===== config.mk =====
export PLATFORM = ihp-sg13g2
export DESIGN_NAME = alu_op_scheduler
export DESIGN_NICKNAME = d
export VERILOG_FILES = /design/src/rtl/alu_pkg.sv /design/src/rtl/alu_rr_arb2.sv /design/src/rtl/alu_op_scheduler.sv
export SDC_FILE = /design/constraint.sdc
export NUM_CORES = 1
export LEC_CHECK = 0
export ABC_AREA = 1
export CORE_MARGIN = 24
export CORE_UTILIZATION = 60
export DETAILED_ROUTE_END_ITERATION = 8
export DONT_BUFFER_PORTS = 1
export GPL_TIMING_DRIVEN = 1
export PLACE_DENSITY = 0.91
export SLEW_MARGIN = 15
export SYNTH_ARGS = -nofsm -noshare
export SYNTH_HDL_FRONTEND = slang
export SYNTH_SLANG_ARGS = --single-unit

===== constraint.sdc =====
create_clock -name alu_clk -period 4.1 [get_ports alu_clk]
set_clock_uncertainty 0.05 [all_clocks]
set_input_delay 0.82 -clock alu_clk [delete_from_list [all_inputs] [get_ports alu_clk]]
set_output_delay 0.82 -clock alu_clk [all_outputs]
set_load 0.05 [all_outputs]

===== src/rtl/alu_pkg.sv =====
// Shared encodings for the logic ALU and its operation scheduler.
package alu_pkg;

  localparam logic GRP_A = 1'b0;
  localparam logic GRP_B = 1'b1;

  localparam logic [1:0] OPA_AND  = 2'b00;
  localparam logic [1:0] OPA_NAND = 2'b01;
  localparam logic [1:0] OPA_OR   = 2'b10;
  localparam logic [1:0] OPA_XOR  = 2'b11;

  localparam logic [1:0] OPB_XNOR = 2'b00;
  localparam logic [1:0] OPB_AND  = 2'b01;
  localparam logic [1:0] OPB_NOR  = 2'b10;
  localparam logic [1:0] OPB_OR   = 2'b11;

  typedef enum logic [2:0] {
    StIdle,
    StIssue,
    StCapture,
    StClear,
    StResp
  } state_e;

endpackage


===== src/rtl/alu_rr_arb2.sv =====
// Two-way round-robin arbiter; the pointer remembers the last served requester.
module alu_rr_arb2 (
  input  logic i_clk,
  input  logic i_rst,
  input  logic i_req0,
  input  logic i_req1,
  input  logic i_done,
  input  logic i_done_id,
  output logic o_gnt_valid,
  output logic o_gnt_id
);

  logic r_last;

  // Reset to "last served = 1" so requester 0 wins the first tie.
  always_ff @(posedge i_clk) begin
    if (i_rst) begin
      r_last <= 1'b1;
    end else if (i_done) begin
      r_last <= i_done_id;
    end
  end

  always_comb begin
    o_gnt_valid = i_req0 | i_req1;
    if (i_req0 && i_req1) begin
      o_gnt_id = ~r_last;
    end else begin
      o_gnt_id = i_req1;
    end
  end

endmodule


===== src/rtl/alu_op_scheduler.sv =====
// Shares the two-group logic ALU between two requesters and returns tagged responses.
module alu_op_scheduler
  import alu_pkg::*;
#(
  parameter bit          IRQ_AUTO_CLR = 1'b1,
  parameter int unsigned CNT_W        = 16
) (
  input  logic             alu_clk,
  input  logic             rst,
  input  logic             req0_valid,
  output logic             req0_ready,
  input  logic             req0_grp,
  input  logic [1:0]       req0_op,
  input  logic [7:0]       req0_a,
  input  logic [7:0]       req0_b,
  input  logic             req1_valid,
  output logic             req1_ready,
  input  logic             req1_grp,
  input  logic [1:0]       req1_op,
  input  logic [7:0]       req1_a,
  input  logic [7:0]       req1_b,
  output logic             rsp_valid,
  input  logic             rsp_ready,
  output logic             rsp_id,
  output logic [7:0]       rsp_data,
  output logic             rsp_irq,
  output logic             alu_enable,
  output logic             alu_enable_a,
  output logic             alu_enable_b,
  output logic [1:0]       alu_op_a,
  output logic [1:0]       alu_op_b,
  output logic [7:0]       alu_in_a,
  output logic [7:0]       alu_in_b,
  output logic             alu_irq_clr,
  input  logic [7:0]       alu_out,
  input  logic             alu_irq,
  output logic             busy,
  output logic [CNT_W-1:0] irq_count
);

  state_e r_state, w_state_d;

  logic             r_id, r_busy;
  logic             r_rsp_valid, r_rsp_id, r_rsp_irq;
  logic [7:0]       r_rsp_data;
  logic             r_alu_enable, r_alu_enable_a, r_alu_enable_b, r_alu_irq_clr;
  logic [1:0]       r_alu_op_a, r_alu_op_b;
  logic [7:0]       r_alu_in_a, r_alu_in_b;
  logic [CNT_W-1:0] r_irq_count;

  logic       w_gnt_valid, w_gnt_id, w_accept, w_done, w_enter_resp;
  logic       w_grp;
  logic [1:0] w_op;
  logic [7:0] w_a, w_b;

  alu_rr_arb2 u_arb (
    .i_clk       (alu_clk),
    .i_rst       (rst),
    .i_req0      (req0_valid),
    .i_req1      (req1_valid),
    .i_done      (w_done),
    .i_done_id   (r_rsp_id),
    .o_gnt_valid (w_gnt_valid),
    .o_gnt_id    (w_gnt_id)
  );

  assign w_accept     = (r_state == StIdle) && w_gnt_valid;
  assign w_done       = (r_state == StResp) && rsp_ready;
  assign w_enter_resp = (w_state_d == StResp) && (r_state != StResp);
  assign req0_ready   = w_accept && !w_gnt_id;
  assign req1_ready   = w_accept && w_gnt_id;

  assign w_grp = w_gnt_id ? req1_grp : req0_grp;
  assign w_op  = w_gnt_id ? req1_op  : req0_op;
  assign w_a   = w_gnt_id ? req1_a   : req0_a;
  assign w_b   = w_gnt_id ? req1_b   : req0_b;

  always_ff @(posedge alu_clk) begin
    if (rst) begin
      r_state <= StIdle;
    end else begin
      r_state <= w_state_d;
    end
  end

  always_comb begin
    w_state_d = r_state;
    case (r_state)
      StIdle:    if (w_accept) w_state_d = StIssue;
      StIssue:   w_state_d = StCapture;
      StCapture: w_state_d = (alu_irq && IRQ_AUTO_CLR) ? StClear : StResp;
      StClear:   w_state_d = StResp;
      StResp:    if (rsp_ready) w_state_d = StIdle;
      default:   w_state_d = StIdle;
    endcase
  end

  always_ff @(posedge alu_clk) begin
    if (rst) begin
      r_id           <= 1'b0;
      r_busy         <= 1'b0;
      r_rsp_valid    <= 1'b0;
      r_rsp_id       <= 1'b0;
      r_rsp_irq      <= 1'b0;
      r_rsp_data     <= '0;
      r_alu_enable   <= 1'b0;
      r_alu_enable_a <= 1'b0;
      r_alu_enable_b <= 1'b0;
      r_alu_irq_clr  <= 1'b0;
      r_alu_op_a     <= '0;
      r_alu_op_b     <= '0;
      r_alu_in_a     <= '0;
      r_alu_in_b     <= '0;
      r_irq_count    <= '0;
    end else begin
      r_busy <= (w_state_d != StIdle);
      if (w_accept) begin
        r_id           <= w_gnt_id;
        r_alu_enable   <= 1'b1;
        r_alu_enable_a <= (w_grp == GRP_A);
        r_alu_enable_b <= (w_grp == GRP_B);
        r_alu_op_a     <= (w_grp == GRP_A) ? w_op : 2'b00;
        r_alu_op_b     <= (w_grp == GRP_B) ? w_op : 2'b00;
        r_alu_in_a     <= w_a;
        r_alu_in_b     <= w_b;
      end
      if (r_state == StCapture) begin
        r_rsp_data <= alu_out;
        r_rsp_irq  <= alu_irq;
        if (alu_irq && (r_irq_count != '1)) begin
          r_irq_count <= r_irq_count + CNT_W'(1);
        end
        if (w_state_d == StClear) begin
          r_alu_irq_clr <= 1'b1;
        end
      end
      // Leaving the ALU idle while the response waits keeps alu_out at zero.
      if (w_enter_resp) begin
        r_rsp_valid    <= 1'b1;
        r_rsp_id       <= r_id;
        r_alu_enable   <= 1'b0;
        r_alu_enable_a <= 1'b0;
        r_alu_enable_b <= 1'b0;
        r_alu_irq_clr  <= 1'b0;
        r_alu_op_a     <= '0;
        r_alu_op_b     <= '0;
        r_alu_in_a     <= '0;
        r_alu_in_b     <= '0;
      end
      if (w_done) begin
        r_rsp_valid <= 1'b0;
      end
    end
  end

  assign rsp_valid    = r_rsp_valid;
  assign rsp_id       = r_rsp_id;
  assign rsp_data     = r_rsp_data;
  assign rsp_irq      = r_rsp_irq;
  assign alu_enable   = r_alu_enable;
  assign alu_enable_a = r_alu_enable_a;
  assign alu_enable_b = r_alu_enable_b;
  assign alu_op_a     = r_alu_op_a;
  assign alu_op_b     = r_alu_op_b;
  assign alu_in_a     = r_alu_in_a;
  assign alu_in_b     = r_alu_in_b;
  assign alu_irq_clr  = r_alu_irq_clr;
  assign busy         = r_busy;
  assign irq_count    = r_irq_count;

endmodule


==> results of run 1 <==
worst max path at each step:
| stage | start | end | slack [ns] | cells past startpoint |
|---|---|---|---|---|
| 6_report | req0_valid | req0_ready | 1.25 | 4 |
| 2_1_floorplan | req0_valid | req1_ready | 1.41 | 5 |
| 4_1_cts | req0_valid | req0_ready | 1.27 | 4 |
| 3_3_place_gp | req0_valid | req0_ready | 1.32 | 4 |
| 5_1_grt | req0_valid | req0_ready | 1.16 | 4 |
| 3_5_place_dp | req0_valid | req0_ready | 1.27 | 4 |
worst min-delay path, stage by stage, from the launching register on:
cell and delay, ns:
dfrbpq_1 0.19, inv_1 0.04, a21oi_1 0.05
registers in the layout, indices dropped and copies added, names as in the netlist:
register      flops
alu_enable        1
alu_enable_a      1
alu_enable_b      1
alu_in_a          8
alu_in_b          8
alu_irq_clr       1
alu_op_a          2
alu_op_b          2
busy              1
irq_count        16
r_id              1
r_state           3
rsp_data          8
rsp_id            1
rsp_irq           1
rsp_valid         1
u_arb.r_last      1
layer usage:
layer	routed length, um	part of all wire (%)
Metal2	6100	57
Metal3	4310	40
Metal4	359	3.3
Metal5	0	0
area by class of cell:
class	instances	area (um^2)
flip-flops and latches	57	2790
fillers	357	2070
multi-input cells	205	1960
tie cells	57	414
clock buffers	17	392
inverters	30	180
repair buffers	17	123
clock inverters	7	38.1
cells by family (layout without fill, tap and decap cells):
logic type,after synthesis,count (layout)
flip-flops,57,57
AO/OA/AOI/OAI,79,79
other,1,57
buffers and inverters,45,71
multiplexers,2,2
XOR/XNOR,11,11
AND/OR/NAND/NOR,113,113
Yosys cell counts:
master    instances  area (um^2)
xnor2_1          11          160
nand2_1          37          269
o21ai_1          18          163
buf_2             1         9.07
mux2_1            2         36.3
nor2_1           18          131
and2_1            3         27.2
buf_4             1         14.5
nand4_1           2         21.8
dfrbpq_1         57         2790
buf_8             1         23.6
nor3_1            3         27.2
inv_8             1         18.1
inv_2             2         14.5
nor4_1            1         10.9
a22oi_1          16          174
a21oi_2           4         58.1
buf_1            12         87.1
nor2b_1           2         18.1
nor3_2            3         49.0
nand2_2           8         87.1
a21oi_1          41          372
nor2_2           16          174
nand2b_1          3         27.2
nand3_1          17          154
tiehi             1         7.26
inv_1            27          147
stage by stage:
stage	hold WS (ns)	cell area, um^2	utilization, %	setup slack (ns)	power [mW]
finish	0.260	5900	74.0	1.25	1.46
floorplan	0.217	5480	-	1.41	0.980
global route	0.287	5900	74.0	1.16	1.52
detailed placement	0.252	5470	68.6	1.27	1.01
global placement	0.249	5470	68.6	1.32	1.01
CTS	0.274	5900	74.0	1.27	1.47
power by group through the flow:
stage	sequential, mW	combinational (mW)	clock [mW]
final	0.903	0.103	0.456
after global routing	0.908	0.117	0.492
after CTS	0.905	0.101	0.466
after detailed placement	0.912	0.100	0
after global placement	0.911	0.0956	0
after floorplan	0.899	0.0812	0
==> results list, run 1 <==
- The run finished, with violations left.
- Across all layers, the routed design uses 2230 vias.
- Routing usage on Metal3: 11.4%
* Number of DRC markers after the initial detailed-route iteration: 230
- The clock net in this run drives a total of 57 sinks.
- The signal on the critical path passes through nor2_1 -> nor4_1 -> inv_1 -> nor2b_1.
- CP required: 3.23 ns
* Number of H-tree levels: 4
* Post-CTS setup buffer count: 0
- Static timing analysis puts the maximum clock frequency at 351 MHz.
- Hold EP: rsp_id
* Row Count: 23
- The first TritonRoute pass finished after 4 iterations.
- The root buffer cell chosen for the clock tree is buf_4.
- Entering global routing, the biggest net connects 17 pins.
- Worst path slowest cell: nor2b_1
- The worst setup path is of the input port to primary output kind.
- Counting the buffers created by CTS gives 17.
- Summed over all failing endpoints, the final setup total negative slack is 0 ns.
- Fin nets: 437
- Endpoints failing setup: 0
- Number of global-route vias before repair: 2296
* Synth cell types: 27
* Static leakage: 160 nW
- After detailed routing, the average wire length per cell comes to 27.6 um.
- Register-to-register setup slack: 1.53 ns
- For this run, global-route usage on Metal2 was measured as 20.9%.
- Slew HR: 76.6%
- Syn Inst Count: 308
* Logic pwr share: 7.1%
* Transition time at the pin with the least slew margin: 0.586 ns
- Diodes inserted: 0
- Critical Path End Type: primary output
* Post-synthesis register bit count: 57
- Complex-gate fraction of the synthesized area: 15.1%
- DPL Wire Length: 8830 um
* Combinational family with the most area after synthesis: simple AND/OR/NAND/NOR gates
- In this run, flip-flops and latches consume 61.7% of the power.
- Start point of the worst hold path: r_id
- Ratio of total power to cell area: 248 mW/mm^2
- 106 I/O pins were placed.
* Family of cells with the greatest summed delay on the critical path: simple AND/OR/NAND/NOR gates
- The number of antenna violations at the first check in global routing was 0.
- Count of buffers inserted at the top-level ports: 0
- Number of max-fanout violations in the final report: 1
- RSZ-0062 raised after global routing: no
- For this configuration, the core starts out at a cell density of 63.6%.
- Using the TritonRoute via totals, the vias-per-cell ratio works out to 5.72.
* Post-synthesis share of cell area spent on and, or, nand and nor gates: 19.6%
- For this run, the number of Yosys warnings is 1.
- After Yosys synthesis, XOR and XNOR cells account for 3.15% of the synthesized area.
- The worst hold path passes through 2 cells.
- For this run, design rule violations remaining after detail routing come to 0.
- Compared with the post-synthesis result, the final layout area differs by 16.3%.
* Final worst-path cycle share: 69.5%
* GR Layer Usage Metal4: 0.259%
- Tap insertion was completed with 0 tapcells.
- Multiplexer cells account for 0.715% of the synthesized area.
- The routed design has 10800 um of wire.
* Final cell count without fillers: 390
- Remaining global-route overflow: 0
- At the end of routability-driven placement, the weighted congestion stood at 0.547.
* Max-capacitance violation count: 0
* Resized cells post-CTS: 0
- After synthesis, flip-flops and latches occupy 55.0% of the total area.
* Part of the total power dissipated in the clock network: 31.2%
- Violations in the final reports: max-fanout violations
- Sw frac: 21.8%
- The longest clock path from root to sink contains 2 buffers.
- The path class of the tightest hold or removal check is flop to flop.
- The smallest clock period supported by the final layout is computed as 2.85 ns.
- Die outline area: 0.0196 mm^2
- Startpoint kind of the worst setup timing path: input port
- Number of buffer and inverter instances along the worst setup path: 1
* Final Slew Violations: 0
- The synthesized netlist occupies a cell area of 0.00507 mm^2.
- Placed cell count: 366
- The hold violation total from the final report came to 0.
- X dimension of the die: 140 um
- The later pin in the worst-skew pair is clocked with a latency of 0.33 ns.
- In this run the critical register-to-register path is launched from irq_count[0].
* Grt peak-use layer: Metal2
- In this run the critical register-to-register path is captured at irq_count[6].
- Die extent in y: 140 um
- Net switching component of the power: 319 uW
* Count of hold-fix buffers inserted at cts: 0
* Clock tree from TritonCTS: done
* Core area: 0.00797 mm^2
* Synthesized area per cell: 16.5 um^2
* Proportion of layout cells with a drive suffix above 1: 13.1%
- Overall global routing resource usage: 7.84%
* Peak supply drop: 1.61 mV
- Clk slew on worst S/H paths: 0.03 ns
- Remaining number of nets flagged by the antenna check after routing: 0
- The worst register-to-register path has a depth of 12.
- Commonest cells after routing, fill and taps aside: dfrbpq_1, tiehi, a21oi_1, nand2_1, inv_1
- Internal power component: 1.14 mW
* Biggest cell delay along the critical path: 0.51 ns
- STA puts the critical path data arrival time at 1.98 ns.
* Wire length of the first global-routing pass: 16500 um
- In this run the worst path has a maximum fanout of 7.
No activity file was read; power rests on OpenSTA's default activity.
==> run 2, diff against run 1 <==
Settings changed: CORE_UTILIZATION 60 to 55, PLACE_DENSITY 0.91 to 0.89.
Clock period 4.1 ns to 2.3 ns, I/O delays scaled along.
==> run 2 against run 1 <==
Effect of this change: the run still ends with max-fanout violations unresolved; sequential power up 76%; register-to-register slack got worse by 1.3 ns; die area grew 5.9%; via count increased by 1.0%; count of clock-buffer cells in the layout unchanged; setup slack worse by 1.0 ns; flip-flop and latch count did not move; routed wire length up 1.3%; critical endpoint is now irq_count[0]; critical path depth is 9 higher; critical path type is now flop to flop; highest routed layer unchanged; power grew 80%; largest cell class unchanged; sequential share of layout area shrank 0.94 points.
==> results list, run 2 (same netlist as run 1, synthesis figures left out) <==
- Status: complete, but fails checks
* Violations in the final reports: max-fanout violations
- RD Place Congestion: 0.520
- The path with the worst hold slack has its endpoint at irq_count[10].
* Capture point of the worst reg-to-reg path: irq_count[0]
- Startpoint kind of the worst setup timing path: flop
- The worst path in the final design needs a cycle of 2.06 ns, including I/O delays and setup.
- Post-CTS repair changed the size of 0 cells.
- DPL Wire Length: 8850 um
- Clk slew on worst S/H paths: 0.03 ns
- The number of antenna violations at the first check in global routing was 0.
- Layout area overhead: 18.6%
- Final worst-path cycle share: 89.5%
* Number of buffers created by CTS: 17
* Placed cell count: 381
* Fmax: 486 MHz
- Along the worst path, the maximum fanout reaches 8.
- The die covers 0.0207 mm^2.
- Transition time at the pin with the least slew margin: 0.354 ns
- For this run, global-route usage on Metal3 was measured as 10.8%.
- Min-Delay Path Class: input port to flop
- Number of global-route vias before repair: 2296
* Drt via density: 5.55
- In this run the most critical hold path is launched from rst.
* Register-to-register setup slack: 0.24 ns
- After global routing the overflow that remains totals 0.
- Number of DRC markers after the initial detailed-route iteration: 157
- The register with the most flip-flops in the layout has 16 of them.
* Grt peak-use layer: Metal2
- The worst setup path is of the flop to flop kind.
- Entering global routing, the biggest net connects 17 pins.
* Endpoint arrival time on the critical path: 2.21 ns
* GR Layer Usage Metal4: 0%
- Once detail routing completed, the nets flagged for antenna violations numbered 0.
- Number of max-fanout violations in the final report: 1
- CTS sink count: 57
- Fin nets: 453
* Row Count: 24
- Along the worst hold path, the cell count comes to 1.
* Core area: 0.00871 mm^2
- The routed layout has 2253 vias.
- Ratio of total power to cell area: 436 mW/mm^2
- The die is 144 um wide.
- Starting density of the core: 58.2%
- Clock tree from TritonCTS: done
- Storage element area: 0.00279 mm^2
- Diodes inserted: 0
- Summed negative setup slack over all endpoints: 0 ns
- Max-capacitance violation count: 0
- Dividing the detail-routed wire length by the instance count gives 26.9 um.
* Static leakage: 195 nW
- Pin placement for this block handled 106 I/O pins.
- Worst path slowest cell: nand4_1
* GR Layer Usage Metal2: 19.5%
- After detailed routing, the total wire length is 10900 um.
- Counting along the longest clock path gives a buffer depth of 2.
- Biggest cell delay along the critical path: 0.24 ns
* CTS Root Buffer Type: buf_4
* Proportion of layout cells with a drive suffix above 1: 13.1%
- Count of hold-fix buffers inserted at cts: 0
- The finished layout holds 406 standard cells, fillers aside.
- Die extent in y: 144 um
* Detailed-route DRC error count: 0
- Peak supply drop: 3.26 mV
- Path depth of the worst reg2reg path: 13
- Setup repair after global routing left no endpoint under its margin.
- Worst skew pair latency: 0.33 ns
- Walking the worst path, the cells encountered are nand2_2 -> nor3_2 -> nand4_1 -> nor3_2 -> nand4_1 -> buf_2 -> nor3_2 -> nand3_1 -> buf_1 -> buf_1 -> nand3_1 -> nand2_1 -> nor2_1.
- Number of H-tree levels: 4
* Number of filler cells placed in the layout: 436
- CP required: 2.46 ns
- Summing all multi-input logic gate instances after layout gives 0.00196 mm^2.
- STA classifies the critical path endpoint as a flop.
* Number of tap instances: 0
- The worst pin sits at a relative slew slack of 85.9%.
* Overall global routing resource usage: 7.33%
- Count of buffers inserted at the top-level ports: 0
* Post-route total power: 2.63 mW
- Setup violations remaining at the end of the flow were counted as 0.
- Before antenna repair, the detailed router went through 4 iterations.
* Wire length of the first global-routing pass: 16600 um
* Final hold violation count: 0
* Commonest cells after routing, fill and taps aside: dfrbpq_1, tiehi, a21oi_1, nand2_1, inv_1
- CP most frequent cell: nor3_2
- In this run the critical register-to-register path is launched from irq_count[1].
* Final Slew Violations: 0
run 2: cell type report:
class	count	share of cell area, %
Multi-Input combinational cell	205	32.6
Inverter	30	2.98
Timing Repair Buffer	33	4.04
Clock buffer	17	6.51
Clock inverter	7	0.633
Sequential cell	57	46.4
Tie cell	57	6.87
run 2: routing by layer:
layer | vias up | part of all wire, % | routed length, um
Metal5 | - | 0 | 0
Metal3 | 39 | 41 | 4460
Metal1 | 1201 | - | -
Metal4 | 0 | 1.2 | 136
Metal2 | 1013 | 58 | 6310
run 2: report_power, final:
group          switching, mW  internal, mW
clock                  0.293         0.532
combinational          0.145        0.0652
sequential             0.145          1.45
total                  0.583          2.04
run 2: what timing repair did:
action,4_1_cts,5_1_grt
hold endpoints to repair,0,0
setup buffers,0,1
endpoints found under the setup margin,0,2
run 2: worst max path at each step:
| stage | from | end | slack [ns] | depth (start not counted) |
|---|---|---|---|---|
| 2_1_floorplan | req0_valid | req1_ready | 0.33 | 5 |
| 3_3_place_gp | irq_count[1] | irq_count[0] | 0.39 | 12 |
| 3_5_place_dp | irq_count[1] | irq_count[2] | 0.25 | 12 |
| 4_1_cts | irq_count[1] | irq_count[2] | 0.22 | 12 |
| 5_1_grt | irq_count[1] | irq_count[2] | 0.02 | 13 |
| 6_report | irq_count[1] | irq_count[0] | 0.24 | 13 |
run 2: per-stage QoR:
stage	hold slack (ns)	worst slack (ns)	utilization, %	cell area [um^2]
floorplan	0.217	0.332	-	5480
global placement	0.240	0.389	64.1	5580
detailed placement	0.246	0.246	64.1	5580
CTS	0.133	0.223	69.0	6010
global route	0.109	0.0241	69.1	6020
finish	0.130	0.242	69.1	6020
run 2: worst max-delay path: cells and delay by family, from the launching register on:
family                 cells  cell delay [ns]
buffers and inverters      3             0.46
flip-flops                 1             0.19
AND/OR/NAND/NOR           10             1.24
==> run 3, diff against run 2 <==
Settings changed: CORE_ASPECT_RATIO set to 1.5.
==> run 3 against run 2 <==
Effect of this change: the flow still finishes with violations (max-fanout violations); cell area decreased by 0.27%; count of clock-buffer cells in the layout unchanged; register-to-register slack got worse by 0.07 ns.
==> results list, run 3 (same netlist as run 1, synthesis figures left out) <==
* Pin count of the biggest net entering global routing: 17
- In the routed design, unresolved DRC markers number 0.
- Family of cells with the greatest summed delay on the critical path: simple AND/OR/NAND/NOR gates
- For this run, the top clock speed supported by timing is 471 MHz.
- Min-Delay Path Class: input port to flop
- Measured along the y axis, the die boundary spans 166 um.
* Final worst-path cycle share: 92.3%
- Overall global routing resource usage: 7.23%
- Ordered list of cells on the worst path: nand2_2 -> nor3_2 -> nand4_1 -> nor3_2 -> nand4_1 -> buf_2 -> nor3_2 -> nand3_1 -> buf_1 -> buf_1 -> nand3_1 -> nand2_1 -> nor2_1
- Number of max-fanout violations in the final report: 1
- The critical path runs through a total of 13 cells.
* Peak supply drop: 4.21 mV
- After detailed routing, the average wire length per cell comes to 26.6 um.
- Violations in the final reports: max-fanout violations
- The die covers 0.0209 mm^2.
- The max-slew violation total from the final report came to 0.
* Capture point of the worst reg-to-reg path: irq_count[0]
- The hold violation total from the final report was 0.
* Clk slew on worst S/H paths: 0.03 ns
- Worst skew pair latency: 0.33 ns
- Critical R2R Launch: irq_count[1]
- At the end of the flow, the number of nets in the layout was 451.
- Timing startpoint of the critical path: irq_count[1]
- Adding up every negative setup slack in the final design gives 0 ns.
* Worst path slowest cell: nand4_1
* Remaining global-route overflow: 0
- Starting density of the core: 57.2%
- After layout, the design draws a total of 2.62 mW.
* Maximum fanout along the worst path: 8
- The number of antenna violations at the first check in global routing is 0.
- Buffers inserted to repair hold after CTS numbered 0.
* Wire length of the first global-routing pass: 16400 um
* CP most frequent cell: nor3_2
* Proportion of layout cells with a drive suffix above 1: 12.9%
* Endpoints failing setup: 0
- Clock tree from TritonCTS: done
- During placement, the flow inserted port buffers numbering 0.
- The tool flagged a number of max-cap violations equal to 0.
* Remaining number of nets flagged by the antenna check after routing: 0
- Router iterations before antenna repair: 4
- After routing the design area is 0.00600 mm^2.
* Number of tap instances: 0
* Static leakage: 210 nW
* Min Clock Period, post-route: 2.12 ns
- Number of global-route vias before repair: 2306
- The register with the most flip-flops in the layout has 16 of them.
* Commonest cells after routing, fill and taps aside: dfrbpq_1, tiehi, a21oi_1, nand2_1, inv_1
* Transition time at the pin with the least slew margin: 0.334 ns
- RSZ-0062 raised after global routing: no
- Counting cells, the worst reg-to-reg path comes to 13.
- Summing all placed instances gives a cell area of 0.00556 mm^2.
* RD Place Congestion: 0.603
* Num ports: 106
- Number of H-tree levels: 4
- DPL Wire Length: 8760 um
* Longest Clk Path Bufs: 2
- Routed Wire Length: 10700 um
- The die is 126 um wide.
* Layout area overhead: 18.3%
- The clock drives 57 sinks.
* Core area: 0.00887 mm^2
- Drt via density: 5.59
* Endpoint arrival time on the critical path: 2.27 ns
- CP required: 2.45 ns
* Startpoint kind of the worst setup timing path: flop
* Number of buffers created by CTS: 17
- Register-to-register setup slack: 0.18 ns
- The worst setup path is of the flop to flop kind.
* Number of buffer and inverter instances along the worst setup path: 3
- The run finished, with violations left.
- Final hold analysis gives a worst-case slack of 0.132 ns.
- Number of DRC markers after the initial detailed-route iteration: 153
- 0 antenna diodes ended up in the layout.
- The most critical setup path has its endpoint at irq_count[0].
- Power spread over the standard cell area amounts to 437 mW/mm^2.
* CTS Root Buffer Type: buf_4
- In this run the tightest slew margin relative to its limit is 86.7%.
* Via total after detailed routing: 2260
- Critical Path End Type: flop
- Row Count: 30
- On the worst path, the slowest cell contributes a delay of 0.26 ns.
==> run 3: area by class of cell <==
class / count / area, um^2
clock buffers: 17 / 392
tie cells: 57 / 414
flip-flops and latches: 57 / 2790
clock inverters: 7 / 38.1
multi-input cells: 205 / 1960
inverters: 30 / 180
fillers: 432 / 2870
repair buffers: 31 / 227
==> run 3: through the flow <==
step	std cells	worst slack, ns	util [%]
2_1_floorplan	364	0.332	-
3_3_place_gp	378	0.344	62.6
3_5_place_dp	378	0.209	62.6
4_1_cts	402	0.176	67.5
5_1_grt	404	0.0163	67.6
6_report	404	0.177	67.6
==> run 3: metal layers <==
| metal | wire, um | vias up | track usage (%) |
|---|---|---|---|
| Metal5 | 23 | - | 0 |
| Metal4 | 187 | 2 | 0 |
| Metal3 | 4590 | 41 | 11.0 |
| Metal2 | 5920 | 1015 | 18.7 |
| Metal1 | - | 1202 | - |
==> run 3: worst min-delay path by stage <==
stage | endpoint | cells past startpoint | startpoint
floorplan | rsp_id | 2 | r_id
global placement | rsp_id | 2 | r_id
detailed placement | rsp_id | 2 | r_id
CTS | rsp_irq | 1 | rst
global route | rsp_valid | 1 | rst
finish | irq_count[12] | 1 | rst
==> run 3: repair_timing <==
action                                  CTS  global route
endpoints found under the setup margin    0             8
resized for setup                         0             0
setup buffers                             0             2
==> run 3: report_power, final <==
part / total, mW / switching, mW / internal (mW)
Sequential: 1.59 / 0.146 / 1.45
Clock: 0.827 / 0.295 / 0.532
Combinational: 0.204 / 0.140 / 0.0636
Total: 2.62 / 0.581 / 2.04
